[src/rtl/digital_synthesizer_pkg.sv]
`default_nettype none
// ============================================================================
// Module  : digital_synthesizer_pkg
// Brief   : Signal-type codes and pulse-sequencer state encoding shared with
//           the output register stage.
// Rev     : 1.0  initial release
// ============================================================================
package digital_synthesizer_pkg;

    typedef enum logic [1:0] {
        SIG_NONE  = 2'd0,
        SIG_LFM   = 2'd1,
        SIG_PSK   = 2'd2,
        SIG_NOISE = 2'd3
    } sig_type_t;

    localparam logic [2:0] c_ST_IDLE  = 3'd0;
    localparam logic [2:0] c_ST_START = 3'd1;
    localparam logic [2:0] c_ST_RUN   = 3'd2;
    localparam logic [2:0] c_ST_STOP  = 3'd3;
    localparam logic [2:0] c_ST_DRAIN = 3'd4;
    localparam logic [2:0] c_ST_GUARD = 3'd5;

    // Grant bit order is {NOISE, PSK, LFM}.
    function automatic sig_type_t onehot_to_type(input logic [2:0] oh);
        sig_type_t t;
        case (oh)
            3'b001:  t = SIG_LFM;
            3'b010:  t = SIG_PSK;
            3'b100:  t = SIG_NOISE;
            default: t = SIG_NONE;
        endcase
        return t;
    endfunction

endpackage
`default_nettype wire

[src/rtl/rr_arbiter3.sv]
`default_nettype none
// ============================================================================
// Module  : rr_arbiter3
// Brief   : Combinational 3-way round-robin arbiter; the search starts at the
//           type after the last winner.
// Rev     : 1.0  initial release
// ============================================================================
module rr_arbiter3
    import digital_synthesizer_pkg::*;
(
    input  logic [2:0] i_req,
    input  sig_type_t  i_last,
    output logic [2:0] o_grant
);

    always_comb begin
        o_grant = 3'b000;
        case (i_last)
            SIG_LFM: begin
                if      (i_req[1]) o_grant = 3'b010;
                else if (i_req[2]) o_grant = 3'b100;
                else if (i_req[0]) o_grant = 3'b001;
            end
            SIG_PSK: begin
                if      (i_req[2]) o_grant = 3'b100;
                else if (i_req[0]) o_grant = 3'b001;
                else if (i_req[1]) o_grant = 3'b010;
            end
            // NOISE last (and the reset pointer) gives LFM top priority.
            default: begin
                if      (i_req[0]) o_grant = 3'b001;
                else if (i_req[1]) o_grant = 3'b010;
                else if (i_req[2]) o_grant = 3'b100;
            end
        endcase
    end

endmodule
`default_nettype wire

[src/rtl/pulse_sequencer.sv]
`default_nettype none
// ============================================================================
// Module  : pulse_sequencer
// Brief   : Grants LFM/PSK/NOISE pulse requests round-robin and sequences
//           start, run, stop, output drain and inter-pulse guard time.
// Rev     : 1.0  initial release
// ============================================================================
module pulse_sequencer
    import digital_synthesizer_pkg::*;
#(
    parameter int _LEN_WIDTH = 16,
    parameter int _GUARD     = 4,
    parameter int _DRAIN_MAX = 15
) (
    input  logic                  CLK,
    input  logic                  RESET,
    input  logic                  REQ_LFM,
    input  logic                  REQ_PSK,
    input  logic                  REQ_NOISE,
    input  logic [_LEN_WIDTH-1:0] PULSE_LEN,
    input  logic                  OUT_READY,
    output logic                  ACK_LFM,
    output logic                  ACK_PSK,
    output logic                  ACK_NOISE,
    output logic                  SIGN_LFM_START_CALC,
    output logic                  SIGN_PSK_START_CALC,
    output logic                  SIGN_NOISE_START_CALC,
    output logic                  SIGN_LFM_STOP_CALC,
    output logic                  SIGN_PSK_STOP_CALC,
    output logic                  SIGN_NOISE_STOP_CALC,
    output logic [1:0]            ACTIVE_TYPE,
    output logic                  BUSY,
    output logic                  DRAIN_ERR
);

    localparam logic [_LEN_WIDTH-1:0] c_LEN_ONE     = {{(_LEN_WIDTH-1){1'b0}}, 1'b1};
    localparam logic [7:0]            c_DRAIN_LAST  = 8'(_DRAIN_MAX - 1);
    localparam logic [3:0]            c_GUARD_LAST  = 4'(_GUARD - 1);
    localparam logic [2:0]            c_AFTER_DRAIN = (_GUARD == 0) ? c_ST_IDLE : c_ST_GUARD;

    logic [2:0]            r_state;
    sig_type_t             r_type;
    sig_type_t             r_last;
    logic [_LEN_WIDTH-1:0] r_pulse_cnt;
    logic [7:0]            r_drain_cnt;
    logic [3:0]            r_guard_cnt;
    logic                  r_drain_err;

    logic [2:0]            w_req;
    logic [2:0]            w_grant;
    logic                  w_in_start;
    logic                  w_in_stop;

    assign w_req = {REQ_NOISE, REQ_PSK, REQ_LFM};

    rr_arbiter3 u_arb (
        .i_req   (w_req),
        .i_last  (r_last),
        .o_grant (w_grant)
    );

    always_ff @(posedge CLK) begin
        if (RESET) begin
            r_state     <= c_ST_IDLE;
            r_type      <= SIG_NONE;
            r_last      <= SIG_NOISE;
            r_pulse_cnt <= '0;
            r_drain_cnt <= '0;
            r_guard_cnt <= '0;
            r_drain_err <= 1'b0;
        end else begin
            r_drain_err <= 1'b0;
            case (r_state)
                c_ST_IDLE: begin
                    // Length is captured at grant so later PULSE_LEN changes cannot disturb the pulse.
                    if ((|w_req) && OUT_READY) begin
                        r_type      <= onehot_to_type(w_grant);
                        r_pulse_cnt <= (PULSE_LEN == '0) ? '0 : PULSE_LEN - c_LEN_ONE;
                        r_state     <= c_ST_START;
                    end
                end
                c_ST_START: begin
                    r_last  <= r_type;
                    r_state <= c_ST_RUN;
                end
                c_ST_RUN: begin
                    if (r_pulse_cnt == '0) begin
                        r_state <= c_ST_STOP;
                    end else begin
                        r_pulse_cnt <= r_pulse_cnt - c_LEN_ONE;
                    end
                end
                c_ST_STOP: begin
                    r_drain_cnt <= '0;
                    r_state     <= c_ST_DRAIN;
                end
                c_ST_DRAIN: begin
                    if (OUT_READY || (r_drain_cnt == c_DRAIN_LAST)) begin
                        r_drain_err <= ~OUT_READY;
                        r_type      <= SIG_NONE;
                        r_guard_cnt <= '0;
                        r_state     <= c_AFTER_DRAIN;
                    end else begin
                        r_drain_cnt <= r_drain_cnt + 8'd1;
                    end
                end
                c_ST_GUARD: begin
                    if (r_guard_cnt == c_GUARD_LAST) begin
                        r_state <= c_ST_IDLE;
                    end else begin
                        r_guard_cnt <= r_guard_cnt + 4'd1;
                    end
                end
                default: begin
                    r_state <= c_ST_IDLE;
                    r_type  <= SIG_NONE;
                end
            endcase
        end
    end

    assign w_in_start = (r_state == c_ST_START);
    assign w_in_stop  = (r_state == c_ST_STOP);

    assign ACK_LFM               = w_in_start && (r_type == SIG_LFM);
    assign ACK_PSK               = w_in_start && (r_type == SIG_PSK);
    assign ACK_NOISE             = w_in_start && (r_type == SIG_NOISE);
    assign SIGN_LFM_START_CALC   = ACK_LFM;
    assign SIGN_PSK_START_CALC   = ACK_PSK;
    assign SIGN_NOISE_START_CALC = ACK_NOISE;
    assign SIGN_LFM_STOP_CALC    = w_in_stop && (r_type == SIG_LFM);
    assign SIGN_PSK_STOP_CALC    = w_in_stop && (r_type == SIG_PSK);
    assign SIGN_NOISE_STOP_CALC  = w_in_stop && (r_type == SIG_NOISE);
    assign ACTIVE_TYPE           = r_type;
    assign BUSY                  = (r_state != c_ST_IDLE);
    assign DRAIN_ERR             = r_drain_err;

endmodule
`default_nettype wire

[config.mk]
export PLATFORM = asap7
export DESIGN_NAME = pulse_sequencer
export DESIGN_NICKNAME = d
export VERILOG_FILES = /design/src/rtl/digital_synthesizer_pkg.sv /design/src/rtl/rr_arbiter3.sv /design/src/rtl/pulse_sequencer.sv
export SDC_FILE = /design/constraint.sdc
export NUM_CORES = 1
export LEC_CHECK = 0
export ABC_AREA = 1
export BUFFER_PORTS_ARGS = -buffer_cell BUFx2_ASAP7_75t_R
export CORE_MARGIN = 1.2
export CORE_UTILIZATION = 50
export CORNER = BC
export CTS_CLUSTER_DIAMETER = 15
export DETAILED_ROUTE_END_ITERATION = 16
export PLACE_DENSITY = 0.76
export REMOVE_ABC_BUFFERS = 1
export SYNTH_ARGS = -nofsm -noshare
export SYNTH_HDL_FRONTEND = slang
export SYNTH_SLANG_ARGS = --single-unit
[constraint.sdc]
# times in ps, capacitances in fF
create_clock -name CLK -period 310 [get_ports CLK]
set_clock_uncertainty 5 [all_clocks]
set_input_delay 31 -clock CLK [delete_from_list [all_inputs] [get_ports CLK]]
set_output_delay 31 -clock CLK [all_outputs]
set_load 5 [all_outputs]
[asap7_excerpts/config.mk]
# Some lines of asap7/config.mk
# A value set with ?= is a default, which the design's own settings replace.
export DONT_USE_CELLS          = *x1p*_ASAP7* *xp*_ASAP7*
export DONT_USE_CELLS          += SDF* ICG*
export IO_PLACER_H             ?= M4
export IO_PLACER_V             ?= M5
export MIN_ROUTING_LAYER       ?= M2
export MIN_CLK_ROUTING_LAYER   ?= M4
export MAX_ROUTING_LAYER       ?= M7
[asap7_excerpts/tech.lef]
# Some lines of asap7/lef/asap7_tech_1x_201209.lef
LAYER M2
  TYPE ROUTING ;
  DIRECTION HORIZONTAL ;
  WIDTH 0.018 ;
  PITCH 0.045 0.036 ;
END M2
LAYER M3
  TYPE ROUTING ;
  DIRECTION VERTICAL ;
  PITCH 0.036 ;
  WIDTH 0.018 ;
END M3
LAYER M4
  TYPE ROUTING ;
  DIRECTION HORIZONTAL ;
  PITCH 0.048 ;
  WIDTH 0.024 ;
END M4
LAYER M5
  TYPE ROUTING ;
  DIRECTION VERTICAL ;
  PITCH 0.048 ;
  WIDTH 0.024 ;
END M5
LAYER M6
  TYPE ROUTING ;
  DIRECTION HORIZONTAL ;
  PITCH 0.064 ;
  WIDTH 0.032 ;
END M6
LAYER M7
  TYPE ROUTING ;
  DIRECTION VERTICAL ;
  PITCH 0.064 ;
  WIDTH 0.032 ;
  TYPE ROUTING ;
  DIRECTION VERTICAL ;
END M7
# Some lines of asap7/lef/asap7sc7p5t_28_R_1x_220121a.lef
SITE asap7sc7p5t
  CLASS CORE ;
  SIZE 0.054 BY 0.270 ;
END asap7sc7p5t
[asap7_excerpts/setRC.tcl]
# Some lines of asap7/setRC.tcl
# Resistance in kohm and capacitance in fF, per um of wire. Final timing uses extracted values instead.
set_layer_rc -layer M2 -resistance 4.62311E-02 -capacitance 1.84542E-01
set_layer_rc -layer M3 -resistance 3.63251E-02 -capacitance 1.53955E-01
set_layer_rc -layer M4 -resistance 2.03083E-02 -capacitance 1.89434E-01
set_layer_rc -layer M5 -resistance 1.93005E-02 -capacitance 1.71593E-01
set_layer_rc -layer M6 -resistance 1.18619E-02 -capacitance 1.76146E-01
set_layer_rc -layer M7 -resistance 1.25311E-02 -capacitance 1.47030E-01
set_wire_rc -signal -resistance 3.23151E-02 -capacitance 1.73323E-01
set_wire_rc -clock -resistance 5.13971E-02 -capacitance 1.44549E-01
[asap7_excerpts/cells.lib]
/* Parts of the Liberty data used for synthesis and timing (excerpt, values as in the source).
   Cells: for some kinds of gate, the type with the most instances after synthesis of run 1. It also
   covers part of the worst setup path after layout of run 1. Some of that path's arcs have their
   delay table, in full. Where several tables fit an arc's edges, the slowest sets its delay; tables
   that set no delay on this path are left out. All files have the units and conditions of the
   first. Other cells, attributes and tables are omitted. */
/* asap7/lib/NLDM/asap7sc7p5t_AO_RVT_FF_nldm_211120.lib.gz */
library (asap7sc7p5t_AO_RVT_FF_nldm_211120) {
  delay_model : table_lookup;
  capacitive_load_unit (1,ff);
  leakage_power_unit : "1pW";
  time_unit : "1ps";
  voltage_unit : "1V";
  nom_temperature : 0;
  nom_voltage : 0.77;
  operating_conditions (PVT_0P77V_0C) {
    process : 1;
    temperature : 0;
    voltage : 0.77;
  }
  cell (AOI21x1_ASAP7_75t_R) {
    area : 0.11664;
    leakage_power () {
      value : 80.7926;
    }
    pin (Y) {
      direction : output;
      function : "(!A1 * !B) + (!A2 * !B)";
    }
    pin (A1) {
      direction : input;
      capacitance : 1.23979;
      rise_capacitance : 1.22328;
      fall_capacitance : 1.23979;
    }
    pin (A2) {
      direction : input;
      capacitance : 1.08977;
      rise_capacitance : 1.08884;
      fall_capacitance : 1.08977;
    }
    pin (B) {
      direction : input;
      capacitance : 1.24162;
      rise_capacitance : 1.24162;
      fall_capacitance : 1.23913;
    }
  }
}
/* asap7/lib/NLDM/asap7sc7p5t_INVBUF_RVT_FF_nldm_220122.lib.gz */
library (asap7sc7p5t_INVBUF_RVT_FF_nldm_211120) {
  lu_table_template (delay_template_7x7_x1) {
    variable_1 : input_net_transition;
    variable_2 : total_output_net_capacitance;
  }
  cell (BUFx3_ASAP7_75t_R) {
    area : 0.08748;
    pin (Y) {
      direction : output;
      function : "A";
      timing () {
        related_pin : "A";
        timing_sense : positive_unate;
        timing_type : combinational;
        cell_rise (delay_template_7x7_x1) {
          index_1 ("5, 10, 20, 40, 80, 160, 320");
          index_2 ("1.44, 2.88, 5.76, 11.52, 23.04, 46.08, 92.16");
          values ( \
            "11.5991, 13.2707, 16.1685, 21.4832, 31.7658, 52.1587, 92.8633", \
            "13.1278, 14.7776, 17.6644, 22.9715, 33.2555, 53.6453, 94.3518", \
            "15.8255, 17.495, 20.3944, 25.6585, 35.9459, 56.3511, 97.0527", \
            "19.397, 21.1285, 24.0605, 29.4169, 39.6587, 60.0748, 100.767", \
            "24.01, 25.8579, 28.8689, 34.2457, 44.549, 64.9698, 105.804", \
            "29.7434, 31.8028, 35.0564, 40.4207, 50.6544, 71.1613, 111.883", \
            "36.184, 38.5544, 42.1955, 48.0169, 58.3653, 78.6883, 119.356" \
          );
        }
      }
    }
    pin (A) {
      direction : input;
      capacitance : 0.693513;
      rise_capacitance : 0.693366;
      fall_capacitance : 0.693513;
    }
  }
  cell (INVx1_ASAP7_75t_R) {
    area : 0.04374;
    leakage_power () {
      value : 32.6162;
    }
    pin (Y) {
      direction : output;
      function : "!A";
    }
    pin (A) {
      direction : input;
      capacitance : 0.683716;
      rise_capacitance : 0.683678;
      fall_capacitance : 0.683716;
    }
  }
}
/* asap7/lib/NLDM/asap7sc7p5t_OA_RVT_FF_nldm_211120.lib.gz */
library (asap7sc7p5t_OA_RVT_FF_nldm_211120) {
  lu_table_template (delay_template_7x7_x1) {
    variable_1 : input_net_transition;
    variable_2 : total_output_net_capacitance;
  }
  cell (OAI21x1_ASAP7_75t_R) {
    area : 0.11664;
    pin (Y) {
      direction : output;
      function : "(!A1 * !A2) + (!B)";
      timing () {
        related_pin : "B";
        timing_sense : negative_unate;
        timing_type : combinational;
        when : "(!A1 * A2)";
        cell_fall (delay_template_7x7_x1) {
          index_1 ("5, 10, 20, 40, 80, 160, 320");
          index_2 ("0.72, 1.44, 2.88, 5.76, 11.52, 23.04, 46.08");
          values ( \
            "6.41503, 7.94793, 10.8912, 16.7177, 28.2227, 51.147, 97.0031", \
            "7.78411, 9.36725, 12.2977, 18.1639, 29.6751, 52.5956, 98.4508", \
            "9.66994, 11.7389, 15.2334, 21.1872, 32.652, 55.5896, 101.466", \
            "12.1052, 14.8063, 19.3571, 26.8192, 38.8282, 61.7045, 107.501", \
            "15.1958, 18.5703, 24.6103, 34.2527, 49.8587, 74.4561, 119.809", \
            "19.0765, 23.6156, 31.3625, 44.044, 64.2325, 95.8091, 145.462", \
            "23.9002, 29.6323, 39.6863, 56.1053, 82.5741, 124.173, 187.561" \
          );
        }
      }
    }
    pin (A1) {
      direction : input;
      capacitance : 1.23921;
      rise_capacitance : 1.23921;
      fall_capacitance : 1.22492;
    }
    pin (A2) {
      direction : input;
      capacitance : 1.07892;
      rise_capacitance : 1.07761;
      fall_capacitance : 1.07892;
    }
    pin (B) {
      direction : input;
      capacitance : 1.37889;
      rise_capacitance : 1.37827;
      fall_capacitance : 1.37889;
    }
  }
}
/* asap7/lib/NLDM/asap7sc7p5t_SIMPLE_RVT_FF_nldm_211120.lib.gz */
library (asap7sc7p5t_SIMPLE_RVT_FF_nldm_250407) {
  lu_table_template (delay_template_7x7) {
    variable_1 : input_net_transition;
    variable_2 : total_output_net_capacitance;
  }
  cell (NAND2x1_ASAP7_75t_R) {
    area : 0.08748;
    cell_leakage_power : 73.0228;
    leakage_power () {
      value : 73.0228;
    }
    pin (Y) {
      direction : output;
      function : "(!A) + (!B)";
      timing () {
        related_pin : "B";
        timing_sense : negative_unate;
        timing_type : combinational;
        cell_fall (delay_template_7x7) {
          index_1 ("5, 10, 20, 40, 80, 160, 320");
          index_2 ("0.72, 1.44, 2.88, 5.76, 11.52, 23.04, 46.08");
          values ( \
            "5.07962, 6.60964, 9.56679, 15.401, 26.994, 50.1675, 96.4414", \
            "6.2146, 8.04685, 11.0664, 16.9149, 28.5445, 51.6913, 98.0291", \
            "7.52647, 9.95867, 13.8238, 19.9753, 31.6101, 54.7895, 101.113", \
            "9.01385, 12.2779, 17.3905, 25.3686, 37.7962, 60.9974, 107.375", \
            "10.4924, 14.7092, 21.5665, 32.2384, 48.427, 73.4517, 119.847", \
            "11.2839, 16.9624, 26.0131, 40.2937, 61.8858, 94.5008, 144.766", \
            "10.0819, 17.6799, 29.8127, 48.5209, 77.6413, 121.129, 186.739" \
          );
        }
      }
    }
    pin (A) {
      direction : input;
      capacitance : 1.07898;
      rise_capacitance : 1.07898;
      fall_capacitance : 1.04531;
    }
    pin (B) {
      direction : input;
      capacitance : 1.08055;
      rise_capacitance : 1.07894;
      fall_capacitance : 1.08055;
    }
  }
  cell (NOR2x1_ASAP7_75t_R) {
    area : 0.08748;
    cell_leakage_power : 45.8729;
    leakage_power () {
      value : 45.8729;
    }
    pin (Y) {
      direction : output;
      function : "(!A * !B)";
    }
    pin (A) {
      direction : input;
      capacitance : 1.08944;
      rise_capacitance : 1.05275;
      fall_capacitance : 1.08944;
    }
    pin (B) {
      direction : input;
      capacitance : 1.10419;
      rise_capacitance : 1.10419;
      fall_capacitance : 1.10223;
    }
  }
}
/* asap7/lib/NLDM/asap7sc7p5t_SEQ_RVT_FF_nldm_220123.lib */
library (asap7sc7p5t_SEQ_RVT_FF_nldm_220123) {
  cell (DFFHQNx1_ASAP7_75t_R) {
    area : 0.2916;
    leakage_power () {
      value : 150.698;
    }
    pin (QN) {
      direction : output;
      function : "IQN";
    }
    pin (CLK) {
      direction : input;
      capacitance : 0.52201;
      rise_capacitance : 0.517449;
      fall_capacitance : 0.52201;
    }
    pin (D) {
      direction : input;
      capacitance : 0.62135;
      rise_capacitance : 0.62135;
      fall_capacitance : 0.619256;
    }
    ff (IQN,IQNN) {
      clocked_on : "CLK";
      next_state : "!D";
    }
  }
}
-- Cells and area after synthesis of run 1, for the excerpt's cell types
- instances and area (cell ; number ; total area (µm²)):
    INVx1 ; 57 ; 2.493
    NOR2x1 ; 47 ; 4.112
    AOI21x1 ; 40 ; 4.666
    NAND2x1 ; 38 ; 3.324
    DFFHQNx1 ; 36 ; 10.498
    OAI21x1 ; 35 ; 4.082
    types not in the excerpt (24) ; 133 ; 14.886
    all cells ; 386 ; 44.061

-- Worst setup path after layout of run 1, arc by arc
Extracted parasitics: loads include the wires, and delays are computed at the effective capacitance, not at the whole load.
- path type: reg-to-reg
- clock arrival at the launching flip-flop: 40.0 ps
- arc by arc (cell ; arc ; edges ; wire delay to the input (ps) ; input transition (ps) ; fanout ; output load (fF) ; arc delay (ps)):
    DFFHQNx1 ; CLK -> QN ; rise -> rise ; 0.0 ; 29.9 ; 5 ; 4.34 ; 53.0
    INVx2 ; A -> Y ; rise -> fall ; 0.3 ; 35.2 ; 3 ; 4.26 ; 14.4
    NOR2x2 ; B -> Y ; fall -> rise ; 0.3 ; 19.3 ; 3 ; 3.12 ; 12.2
    NAND2x1 ; B -> Y ; rise -> fall ; 0.3 ; 17.7 ; 2 ; 2.14 ; 11.2
    INVx2 ; A -> Y ; fall -> rise ; 0.2 ; 16.9 ; 14 ; 17.60 ; 28.9
    OAI21x1 ; B -> Y ; rise -> fall ; 1.6 ; 58.2 ; 4 ; 4.79 ; 27.2
    AOI21x1 ; A2 -> Y ; fall -> rise ; 0.4 ; 36.7 ; 1 ; 0.92 ; 13.5
    BUFx3 ; A -> Y ; rise -> rise ; 0.1 ; 15.4 ; 29 ; 36.51 ; 40.4
    OAI21x1 ; B -> Y ; rise -> fall ; 10.3 ; 88.7 ; 1 ; 1.27 ; 18.3
    AOI21x1 ; A2 -> Y ; fall -> rise ; 0.1 ; 23.0 ; 1 ; 0.70 ; 10.9
- data arrival time: 283.3 ps
- required time: 332.4 ps
- setup slack: 49.1 ps

==> metrics, run 1 <==
first-pass GRT wire length=~1200 um; Leakage=roughly 29 nW; Post-Layout Cell Count=486; Die Wd=roughly 12 um; I/O Pins=35; final core utilization=a little under three fifths; via count normalized by instance count=about 6.3; number of remaining DRC errors=0; minimum setup slack in the final design=49.1 ps; worst slack, placed=57.4 ps; number of filler cells placed in the layout=between 400 and 500; library cell contributing the largest single delay on the critical path=DFFHQNx1_ASAP7_75t_R; # rows=34; total clock buffers created by CTS=5; critical hold path startpoint=PULSE_LEN[0]; Worst Path Arrival=roughly 280 ps; Clock Root Buffer=BUFx2_ASAP7_75t_R; sum of M3 wire segment lengths after detailed routing=roughly 320 um; area taken by multi-input logic gates=around 30 um2; Hold/Removal Path Class=input port to register; routed vias=about 3,000; share of final-layout standard cells stronger than drive strength 1=26.1%; area enclosed by the die boundary=between 100 and 150 um2; buffer count from post-CTS setup fixing=0; CP startpoint=r_state[2]; Final HPWL DP=between 500 and 600 um; wire length on M4=roughly 60 um; max-slew violations=0; number of cells after detailed placement=approximately 480; flop and latch count out of synthesis=36; highest attainable clock frequency=approximately 3800 MHz; status=complete, no violations; average cell area after synthesis=about 0.11 um2; RSZ-0062 raised after global routing=no; sequential element share of the synthesized area=a little under a quarter; routability congestion estimate=approximately 0.55; Antenna diodes=0; data required time of the worst path=332 ps; final hold violation count=0; DRC violation total after the first TritonRoute iteration=35; kind of launch point of the worst setup path=register; number of global-route vias before repair=between 2,000 and 3,000; floorplan core area=between 80 and 90 um2; final worst path period share=roughly 84%; critical-path cell list=INVx2 -> NOR2x2 -> NAND2x1 -> INVx2 -> OAI21x1 -> AOI21x1 -> BUFx3 -> OAI21x1 -> AOI21x1; kind of cell adding the most delay to the critical path=buffers and inverters; power density over cell area=roughly 23,000 mW/mm2; initial core utilization=approximately half; reg2reg start=r_state[2]; number of failing setup endpoints in the final timing report=0; Worst Path Class, Setup=register to register; maximum net fanout on the critical path=29; total clock sinks=36; Worst Setup End Kind=register; sequential standard cell area=around 10 um2; Die Span Y=around 12 um; top routing layer in use=M5; routed length per placed instance=about 1.4 um; area delta synth->final=10.6%; maximum clock path buffer count=2; Slew Limit Headroom=between 70% and 80%; biggest cell delay along the critical path=53 ps; pin count of the biggest net entering global routing=30; cells after synthesis=slightly below 400; M2 routed wirelength after detailed routing=roughly 290 um; sum of buffers and inverters on the critical path=3; clock insertion delay at the later pin of the skew report=approximately 40 ps; Port Buffers=34; post-synth design cell area=~44 um2; number of max-capacitance violations reported=0; number of nets still failing antenna checks after routing=0; total gr overflow=0; number of warnings printed during yosys synthesis=1; # resized after CTS=0; first-pass detailed-route iteration total=4; number of nets in the layout=between 400 and 500; largest vdd supply drop=7.01 mV; Worst-Margin Slew=92.7 ps; Reg clk slew, reported paths=30 ps; distinct cell type count of the synthesized netlist=30; overall routed net length=between 600 and 700 um; all-layer global routing usage=roughly 6.4%; CTS tree=built; number of buffers inserted for hold repair after clock tree synthesis=0; final worst path period need=around 260 ps; H-Tree Level Count=2
-- cells in the final DEF, fill, tap and decap left out, drive strengths merged --
master,instances
AND2,18
AND3,17
AND4,5
AO21,22
AO221,1
AOI21,40
AOI211,1
BUF,44
DFFHQN,36
INV,62
NAND2,44
NAND3,11
NOR2,52
NOR3,1
OA21,13
OA22,1
OAI21,35
OR2,1
OR4,1
XNOR2,1
XOR2,12
-- per-stage QoR --
stage	instance area [um2]	setup TNS, ps	hold WS [ps]	total power, W
final	48.7	0	6.16	0.00111
after global routing	48.7	0	3.92	0.00115
after CTS	48.7	0	5.12	0.00111
after detailed placement	47.4	0	35.2	0.000936
after global placement	47.4	0	34.9	0.000929
after floorplan	42.7	-4.23	20.7	0.000867
-- worst paths after layout --
path | to | slack [ps] | depth (start not counted)
setup / recovery | r_pulse_cnt[12] | 49 | 9
hold reg to reg | r_last[1] | 36 | 1
hold / removal | r_pulse_cnt[0] | 6 | 3
setup reg to reg | r_pulse_cnt[12] | 49 | 9
-- power breakdown --
group / internal, W / leakage (nW) / switching (W) / total (W)
clock network: 0.000111 / 1.21 / 0.0000713 / 0.000182
registers: 0.000255 / 5.80 / 0.0000498 / 0.000305
logic: 0.000214 / 22.2 / 0.000407 / 0.000621
total: 0.000580 / 29.2 / 0.000528 / 0.00111
-- worst reg2reg max path: stages (launching register included) --
cell                  delay, ps
DFFHQNx1_ASAP7_75t_R         53
INVx2_ASAP7_75t_R            15
NOR2x2_ASAP7_75t_R           12
NAND2x1_ASAP7_75t_R          11
INVx2_ASAP7_75t_R            29
OAI21x1_ASAP7_75t_R          29
AOI21x1_ASAP7_75t_R          14
BUFx3_ASAP7_75t_R            40
OAI21x1_ASAP7_75t_R          29
AOI21x1_ASAP7_75t_R          11
-- sequential cells by signal (all words and copies together), names as in the netlist --
| signal | count |
|---|---|
| r_last | 2 |
| r_guard_cnt | 4 |
| DRAIN_ERR | 1 |
| r_state | 3 |
| ACTIVE_TYPE | 2 |
| r_pulse_cnt | 16 |
| r_drain_cnt | 8 |
-- cells in the mapped netlist --
master | n | area (um2)
BUFx2_ASAP7_75t_R | 8 | 0.583
OR2x2_ASAP7_75t_R | 1 | 0.0875
NOR2x2_ASAP7_75t_R | 5 | 0.729
BUFx6f_ASAP7_75t_R | 3 | 0.437
AND2x2_ASAP7_75t_R | 18 | 1.57
NOR2x1_ASAP7_75t_R | 47 | 4.11
OA21x2_ASAP7_75t_R | 13 | 1.33
BUFx12f_ASAP7_75t_R | 1 | 0.262
AO221x1_ASAP7_75t_R | 1 | 0.146
OR4x1_ASAP7_75t_R | 1 | 0.102
XOR2x2_ASAP7_75t_R | 12 | 1.92
INVx1_ASAP7_75t_R | 57 | 2.49
OAI21x1_ASAP7_75t_R | 35 | 4.08
NAND2x2_ASAP7_75t_R | 6 | 0.875
INVx2_ASAP7_75t_R | 4 | 0.233
OA22x2_ASAP7_75t_R | 1 | 0.146
AO21x2_ASAP7_75t_R | 1 | 0.102
AND3x2_ASAP7_75t_R | 1 | 0.102
NAND2x1_ASAP7_75t_R | 38 | 3.32
AO21x1_ASAP7_75t_R | 21 | 1.84
AOI21x1_ASAP7_75t_R | 40 | 4.67
BUFx4f_ASAP7_75t_R | 1 | 0.117
DFFHQNx1_ASAP7_75t_R | 36 | 10.5
XNOR2x2_ASAP7_75t_R | 1 | 0.160
AOI211x1_ASAP7_75t_R | 1 | 0.175
AND3x1_ASAP7_75t_R | 16 | 1.40
NOR3x1_ASAP7_75t_R | 1 | 0.160
NAND3x1_ASAP7_75t_R | 10 | 1.60
AND4x1_ASAP7_75t_R | 5 | 0.510
NAND3x2_ASAP7_75t_R | 1 | 0.292
-- final cells by class --
type	count	area share [%]
Clock buffer	7	2.54
Clock inverter	1	0.209
Inverter	61	5.60
Multi-Input combinational cell	276	60.4
Sequential cell	36	21.5
Tap cell	68	4.07
Timing Repair Buffer	37	5.63
-- routing by layer --
layer	vias up	global-route usage, %
M7	-	0
M6	0	0
M4	23	1.74
M2	1608	15.0
M3	106	12.3
M1	1302	-
M5	0	1.97
-- cell families after synthesis --
family	share of synthesized area, %
xor+xnor	4.73
flops	23.8
compound gates	28.3
buf+inv	9.36
simple gates	33.8
Power figures use the tool's default switching activity.
==> run 2, diff against run 1 <==
Settings changed: ABC_AREA 1 to 0, PLACE_DENSITY 0.76 to 0.77.
Clock period 310 ps to 250 ps, I/O delays scaled along.
==> run 2 against run 1 <==
Against the previous run: non-clock buffer count grew 9; area after synthesis fell by 15%; final cell count decreased by 17%; sequential share of layout area grew 3.4 points; critical path depth shrank 4; register-to-register slack got worse by 23 ps; highest routed layer unchanged.
==> metrics, run 2 <==
status=complete, no violations; maximum clock path buffer count=2 (unchanged); number of max-capacitance violations reported=0 (unchanged); critical hold path startpoint=RESET; CTS tree=built; kind of cell adding the most delay to the critical path=simple AND/OR/NAND/NOR gates; Worst Path Arrival=250 ps (-34 ps); area enclosed by the die boundary=123 um2 (-12%); post-synth design cell area=37.6 um2 (-15%); Leakage=26.3 nW (-9.9%); overall routed net length=724 um (+5.4%); number of cells after detailed placement=398 (-17%); number of nets still failing antenna checks after routing=0 (unchanged); number of warnings printed during yosys synthesis=1 (unchanged); RSZ-0062 raised after global routing=no; average cell area after synthesis=0.122 um2 (+7.3%); data required time of the worst path=276 ps (-56 ps); buffer count from post-CTS setup fixing=0 (unchanged); biggest cell delay along the critical path=50 ps (-3 ps); number of nets in the layout=365 (-17%); number of flip-flops in the largest register=16 (unchanged); Port Buffers=34 (unchanged); register with the most flip-flops=r_pulse_cnt; pin count of the biggest net entering global routing=19 (-37%); initial core utilization=52.3% (+0.93 points); library cell contributing the largest single delay on the critical path=DFFHQNx1_ASAP7_75t_R; Worst Hold Slack=10.8 ps (+4.62 ps); ranking of synthesized cells by area=DFFHQNx1_ASAP7_75t_R (28%), XNOR2x2_ASAP7_75t_R (6.0%), AO32x1_ASAP7_75t_R (5.9%), AND3x1_ASAP7_75t_R (5.4%), INVx1_ASAP7_75t_R (4.4%); Slew Limit Headroom=71.8% (+0.81 points); flop and latch count out of synthesis=36 (unchanged); number of buffers inserted for hold repair after clock tree synthesis=0 (unchanged); DRC violation total after the first TritonRoute iteration=143 (+310%); # rows=31 (-8.8%); cells after synthesis=307 (-20%); CP startpoint=r_pulse_cnt[9]; reg2reg start=r_pulse_cnt[9]; clock insertion delay at the later pin of the skew report=39 ps (-2 ps); Hold/Removal Path Class=input port to register; total clock buffers created by CTS=5 (unchanged); number of failing setup endpoints in the final timing report=0 (unchanged); biggest regs=r_pulse_cnt x16, r_drain_cnt x8, r_guard_cnt x4; floorplan core area=71.9 um2 (-16%); Reg clk slew, reported paths=22 ps (-8 ps); Die Wd=11.1 um (-6.1%); number of filler cells placed in the layout=410 (-11%); I/O Pins=35 (unchanged); first-pass GRT wire length=1220 um (+2.8%); Post-Layout Cell Count=405 (-17%); sequential standard cell area=10.5 um2 (unchanged); Synth top area share=27.9% (+4.1 points); all-layer global routing usage=7.46% (+1.1 points); highest attainable clock frequency=4470 MHz (+17%); number of global-route vias before repair=2,805 (-2.6%); library cell with the highest instance count after synthesis=INVx1_ASAP7_75t_R; max-slew violations=0 (unchanged); Worst Setup End Kind=register; Final HPWL DP=556 um (-0.80%); share of final-layout standard cells stronger than drive strength 1=35.0% (+8.9 points); Die Span Y=11.1 um (-6.1%); commonest non-fill, non-tap cell in the layout=BUFx2_ASAP7_75t_R; final worst path period share=89.4% (+5.2 points); via count normalized by instance count=7.40 (+18%); area taken by multi-input logic gates=23.9 um2 (-19%); area delta synth->final=12.0%; number of remaining DRC errors=0 (unchanged); first-pass detailed-route iteration total=4 (unchanged); most common library cells after synthesis=INVx1_ASAP7_75t_R (38), DFFHQNx1_ASAP7_75t_R (36), AND3x1_ASAP7_75t_R (23); H-Tree Level Count=2 (unchanged); Worst Path Class, Setup=register to register; total gr overflow=0 (unchanged); routed vias=2,998 (-1.3%); power density over cell area=27,000 mW/mm2 (+19%); # resized after CTS=0 (unchanged); Worst-Margin Slew=90.1 ps (-2.60 ps); Power, Total=0.00114 W (+2.4%); Clock Root Buffer=BUFx2_ASAP7_75t_R; kind of launch point of the worst setup path=register; cell type with the largest total area after synthesis=DFFHQNx1_ASAP7_75t_R; fraction of registers with async set/reset=0% (unchanged); final worst path period need=223 ps (-37.5 ps); critical-path cell list=AND4x1 -> AND3x1 -> AO21x1 -> AND5x1 -> OA21x2; maximum net fanout on the critical path=14 (-52%); reg-to-reg setup timing slack=27 ps (-23 ps); final hold violation count=0 (unchanged); routed length per placed instance=1.79 um (+26%); sum of buffers and inverters on the critical path=0 (-3); largest vdd supply drop=7.30 mV (+4.1%); total clock sinks=36 (unchanged); most frequent cells in the layout=BUFx2_ASAP7_75t_R (40), INVx1_ASAP7_75t_R (38), DFFHQNx1_ASAP7_75t_R (36); Primary FF master, synth=DFFHQNx1_ASAP7_75t_R; Antenna diodes=0 (unchanged); sequential element share of the synthesized area=27.9% (+4.1 points); routability congestion estimate=0.560 (+2.5%); distinct cell type count of the synthesized netlist=38 (+27%)
run 2: cell count changes after synthesis, moves of 15 or more:
cell,change
OAI21x1_ASAP7_75t_R,-28
INVx1_ASAP7_75t_R,-19
NAND2x1_ASAP7_75t_R,-26
AO32x1_ASAP7_75t_R,+19
AOI21x1_ASAP7_75t_R,-31
NOR2x1_ASAP7_75t_R,-39
OR3x1_ASAP7_75t_R,+15
run 2: per-layer routing:
metal | wire [um] | up-vias | GRT usage (%) | part of all wire (%)
M7 | 0 | - | 0 | 0
M6 | 0 | 0 | 0 | 0
M2 | 274 | 1594 | 17.0 | 38
M4 | 68 | 24 | 1.63 | 9.4
M1 | - | 1200 | - | -
M5 | 22 | 0 | 2.61 | 3.0
M3 | 358 | 180 | 14.9 | 49
run 2: tightest hold or removal path, cell delays in order:
cell                  delay (ps)
BUFx2_ASAP7_75t_R             11
BUFx3_ASAP7_75t_R             19
AOI211x1_ASAP7_75t_R           9
run 2: report_power, final:
part / leakage [nW] / switching [W] / internal [W]
Combinational: 20.0 / 0.000347 / 0.000298
Clock: 0.489 / 0.0000703 / 0.0000590
Sequential: 5.81 / 0.0000528 / 0.000308
run 2: metrics by stage:
stage / utilization [%] / setup slack, ps / instance area, um2 / setup TNS [ps]
6_report: 58.6 / 26.5 / 42.1 / 0
4_1_cts: 58.6 / 27.5 / 42.1 / 0
3_5_place_dp: 57.6 / 26.2 / 41.4 / 0
2_1_floorplan: - / -16.0 / 36.1 / -118
3_3_place_gp: 57.6 / 28.8 / 41.4 / 0
5_1_grt: 58.6 / 19.6 / 42.1 / 0
run 2: kinds of logic (layout without fill, tap and decap cells):
family                     Yosys count  in the layout  share of synthesized area [%]
adders and majority gates            1              1                          0.349
xor gates and xnor gates            15             15                           6.40
AOI/OAI and AO/OA                   89             89                           28.6
DFF                                 36             36                           27.9
buffers and inverters               55             91                           8.42
and+or+nand+nor                    111            111                           28.3
run 2: cell type report:
type | instances | area share (%)
clock buffer | 7 | 1.59
inverter | 38 | 3.95
multi-input combinational | 216 | 56.8
sequential | 36 | 24.9
tap | 62 | 4.30
timing repair buffer | 46 | 8.38
run 2: worst paths after layout:
path | cells after the start | end
setup / recovery | 5 | r_state[0]
hold / removal | 3 | ACTIVE_TYPE[1]
setup reg to reg | 5 | r_state[0]
hold reg to reg | 2 | r_pulse_cnt[14]
==> run 3, diff against run 2 <==
Settings changed: CORE_UTILIZATION 50 to 38, PLACE_DENSITY 0.77 to 0.63.
==> run 3 against run 2 <==
Against the previous run: clock-buffer cell count stayed put; register-to-register slack barely moved; first-iteration DRC count down 52%; clock power grew 8%; sequential cell count did not move; sequential share of layout area decreased by 0.32 points; final cell count is 3.2% higher; combinational power rose by 2%; die area is 24% higher; via count up 0.13%; sequential power barely moved; wire length rose by 6.2%; largest cell class unchanged; largest power group unchanged.
==> metrics, run 3 (same netlist as run 2, synthesis figures left out) <==
routability congestion estimate=0.529 (-5.6%); RSZ-0062 raised after global routing=no; total clock sinks=36 (unchanged); routed length per placed instance=1.84 um (+2.9%); final worst path period need=224 ps (+0.508 ps); kind of cell adding the most delay to the critical path=compound AO/OA/AOI/OAI gates; Worst-Margin Slew=77.2 ps (-12.8 ps); reg2reg start=r_pulse_cnt[9]; overall routed net length=769 um (+6.2%); reg-to-reg setup timing slack=26 ps (about the same); DRC violation total after the first TritonRoute iteration=68 (-52%); sum of buffers and inverters on the critical path=0 (unchanged); most frequent cells in the layout=BUFx2_ASAP7_75t_R (40), INVx1_ASAP7_75t_R (38), DFFHQNx1_ASAP7_75t_R (36); Hold/Removal Path Class=input port to register; Die Wd=12.3 um (+12%); cell count along the critical path=5 (unchanged); data required time of the worst path=277 ps (about the same); end of the worst register-to-register path=r_pulse_cnt[10]; Port Buffers=34 (unchanged); # resized after CTS=0 (unchanged); Worst Hold Slack=8.46 ps (-2.32 ps); initial core utilization=39.1% (-13 points); total clock buffers created by CTS=5 (unchanged); area delta synth->final=13.4%; register with the most flip-flops=r_pulse_cnt; floorplan core area=96.1 um2 (+34%); P_int=0.000676 W (+1.6%); all-layer global routing usage=6.21% (-1.2 points); number of failing setup endpoints in the final timing report=0 (unchanged); number of filler cells placed in the layout=516 (+26%); critical-path cell list=AND4x1 -> AND3x1 -> AO21x1 -> AO222x2 -> OA211x2; clock insertion delay at the later pin of the skew report=39 ps (about the same); final worst path period share=89.6% (+0.20 points); number of remaining DRC errors=0 (unchanged); share of final-layout standard cells stronger than drive strength 1=35.5% (+0.56 points); via count normalized by instance count=7.18 (-3.0%); maximum net fanout on the critical path=14 (unchanged); I/O Pins=35 (unchanged); top routing layer in use=M5; biggest regs=r_pulse_cnt x16, r_drain_cnt x8, r_guard_cnt x4; Die Span Y=12.3 um (+12%); CTS tree=built; number of nets in the layout=367 (+0.55%); Reg power frac=31.3% (-0.5 points); Clock Root Buffer=BUFx2_ASAP7_75t_R; routed vias=3,002 (+0.13%); Antenna diodes=0 (unchanged); largest vdd supply drop=6.39 mV (-12%); final core utilization=44.4% (-14 points); final hold violation count=0 (unchanged); max-slew violations=0 (unchanged); commonest non-fill, non-tap cell in the layout=BUFx2_ASAP7_75t_R; clock network fraction of design power=12.0% (+0.6 points); number of max-capacitance violations reported=0 (unchanged); first-pass detailed-route iteration total=3 (-1); number of buffers inserted for hold repair after clock tree synthesis=0 (unchanged); status=complete, no violations; Reg clk slew, reported paths=27 ps (+4 ps); maximum clock path buffer count=2 (unchanged); # rows=36 (+16%); part of the total power dissipated in combinational logic=56.7% (about the same); Switching Power=0.000481 W (+2.4%); CP startpoint=r_pulse_cnt[9]; Slew Limit Headroom=75.9% (+4.0 points); number of nets still failing antenna checks after routing=0 (unchanged); Final HPWL DP=579 um (+4.1%); area enclosed by the die boundary=152 um2 (+24%); wire length on M4=63 um (-7.4%); end point of the critical path=r_pulse_cnt[10]; kind of launch point of the worst setup path=register; buffer count from post-CTS setup fixing=0 (unchanged); Worst Setup End Kind=register; biggest cell delay along the critical path=51 ps (about the same); Total Neg Setup Slack=0 ps (unchanged); Worst Path Arrival=251 ps (about the same); sum of M3 wire segment lengths after detailed routing=369 um (+3.1%); Leakage=26.5 nW (+0.77%); H-Tree Level Count=2 (unchanged); number of flip-flops in the largest register=16 (unchanged); switching part of the total power=41.6% (+0.19 points); power density over cell area=27,200 mW/mm2 (+0.68%); M2 routed wirelength after detailed routing=323 um (+18%); library cell contributing the largest single delay on the critical path=DFFHQNx1_ASAP7_75t_R; total gr overflow=0 (unchanged); first-pass GRT wire length=1260 um (+3.4%); number of global-route vias before repair=2,729 (-2.7%); Worst Path Class, Setup=register to register; R2R depth=5 (unchanged); highest attainable clock frequency=4460 MHz (-0.23%); pin count of the biggest net entering global routing=17 (-2)
-- run 3: changes by cell type in the layout (fill, tap and decap cells not counted) --
cell | previous run | this run
BUFx3_ASAP7_75t_R | 12 | 14
INVx3_ASAP7_75t_R | 0 | 1
-- run 3: metrics by stage --
| step | setup slack (ps) | total power, W | std cells | instance area (um2) |
|---|---|---|---|---|
| after detailed placement | 26.9 | 0.00102 | 410 | 41.9 |
| after CTS | 26.1 | 0.00116 | 418 | 42.6 |
| after global placement | 28.9 | 0.00102 | 410 | 41.9 |
| after global routing | 18.5 | 0.00120 | 418 | 42.6 |
| after floorplan | -16.0 | 0.000901 | 290 | 36.1 |
| final | 26.0 | 0.00116 | 418 | 42.6 |
-- run 3: power by group through the flow --
stage          logic (W)  registers [W]  clock network [W]
4_1_cts         0.000654       0.000362           0.000141
2_1_floorplan   0.000520       0.000381                  0
5_1_grt         0.000684       0.000367           0.000146
3_5_place_dp    0.000651       0.000372                  0
3_3_place_gp    0.000650       0.000371                  0
6_report        0.000656       0.000363           0.000139
-- run 3: final cells by class --
cell class / instances / area [um2] / area share (%)
clock buffers: 7 / 0.671 / 1.57
repair buffers: 48 / 3.70 / 8.69
multi-input cells: 216 / 23.9 / 56.1
clock inverters: 1 / 0.0729 / 0.171
inverters: 38 / 1.66 / 3.90
flip-flops and latches: 36 / 10.5 / 24.6
well taps: 72 / 2.10 / 4.92
-- run 3: worst min-delay path by stage --
stage | cells past startpoint | end | startpoint | slack (ps)
finish | 3 | ACTIVE_TYPE[0] | RESET | 8
global route | 3 | ACTIVE_TYPE[1] | RESET | 8
CTS | 3 | ACTIVE_TYPE[0] | RESET | 8
detailed placement | 2 | r_pulse_cnt[4] | r_pulse_cnt[4] | 41
global placement | 2 | r_pulse_cnt[4] | r_pulse_cnt[4] | 41
floorplan | 1 | ACTIVE_TYPE[0] | RESET | 15
-- run 3: tightest hold or removal path: stages --
cell and delay, ps:
BUFx2_ASAP7_75t_R 11, BUFx3_ASAP7_75t_R 20, AOI211x1_ASAP7_75t_R 9
-- run 3: layer usage --
layer | vias to the layer above | GRT usage [%]
M5 | 0 | 1.41
M1 | 1205 | -
M7 | - | 0
M4 | 14 | 1.84
M2 | 1641 | 15.0
M3 | 142 | 11.9
M6 | 0 | 0
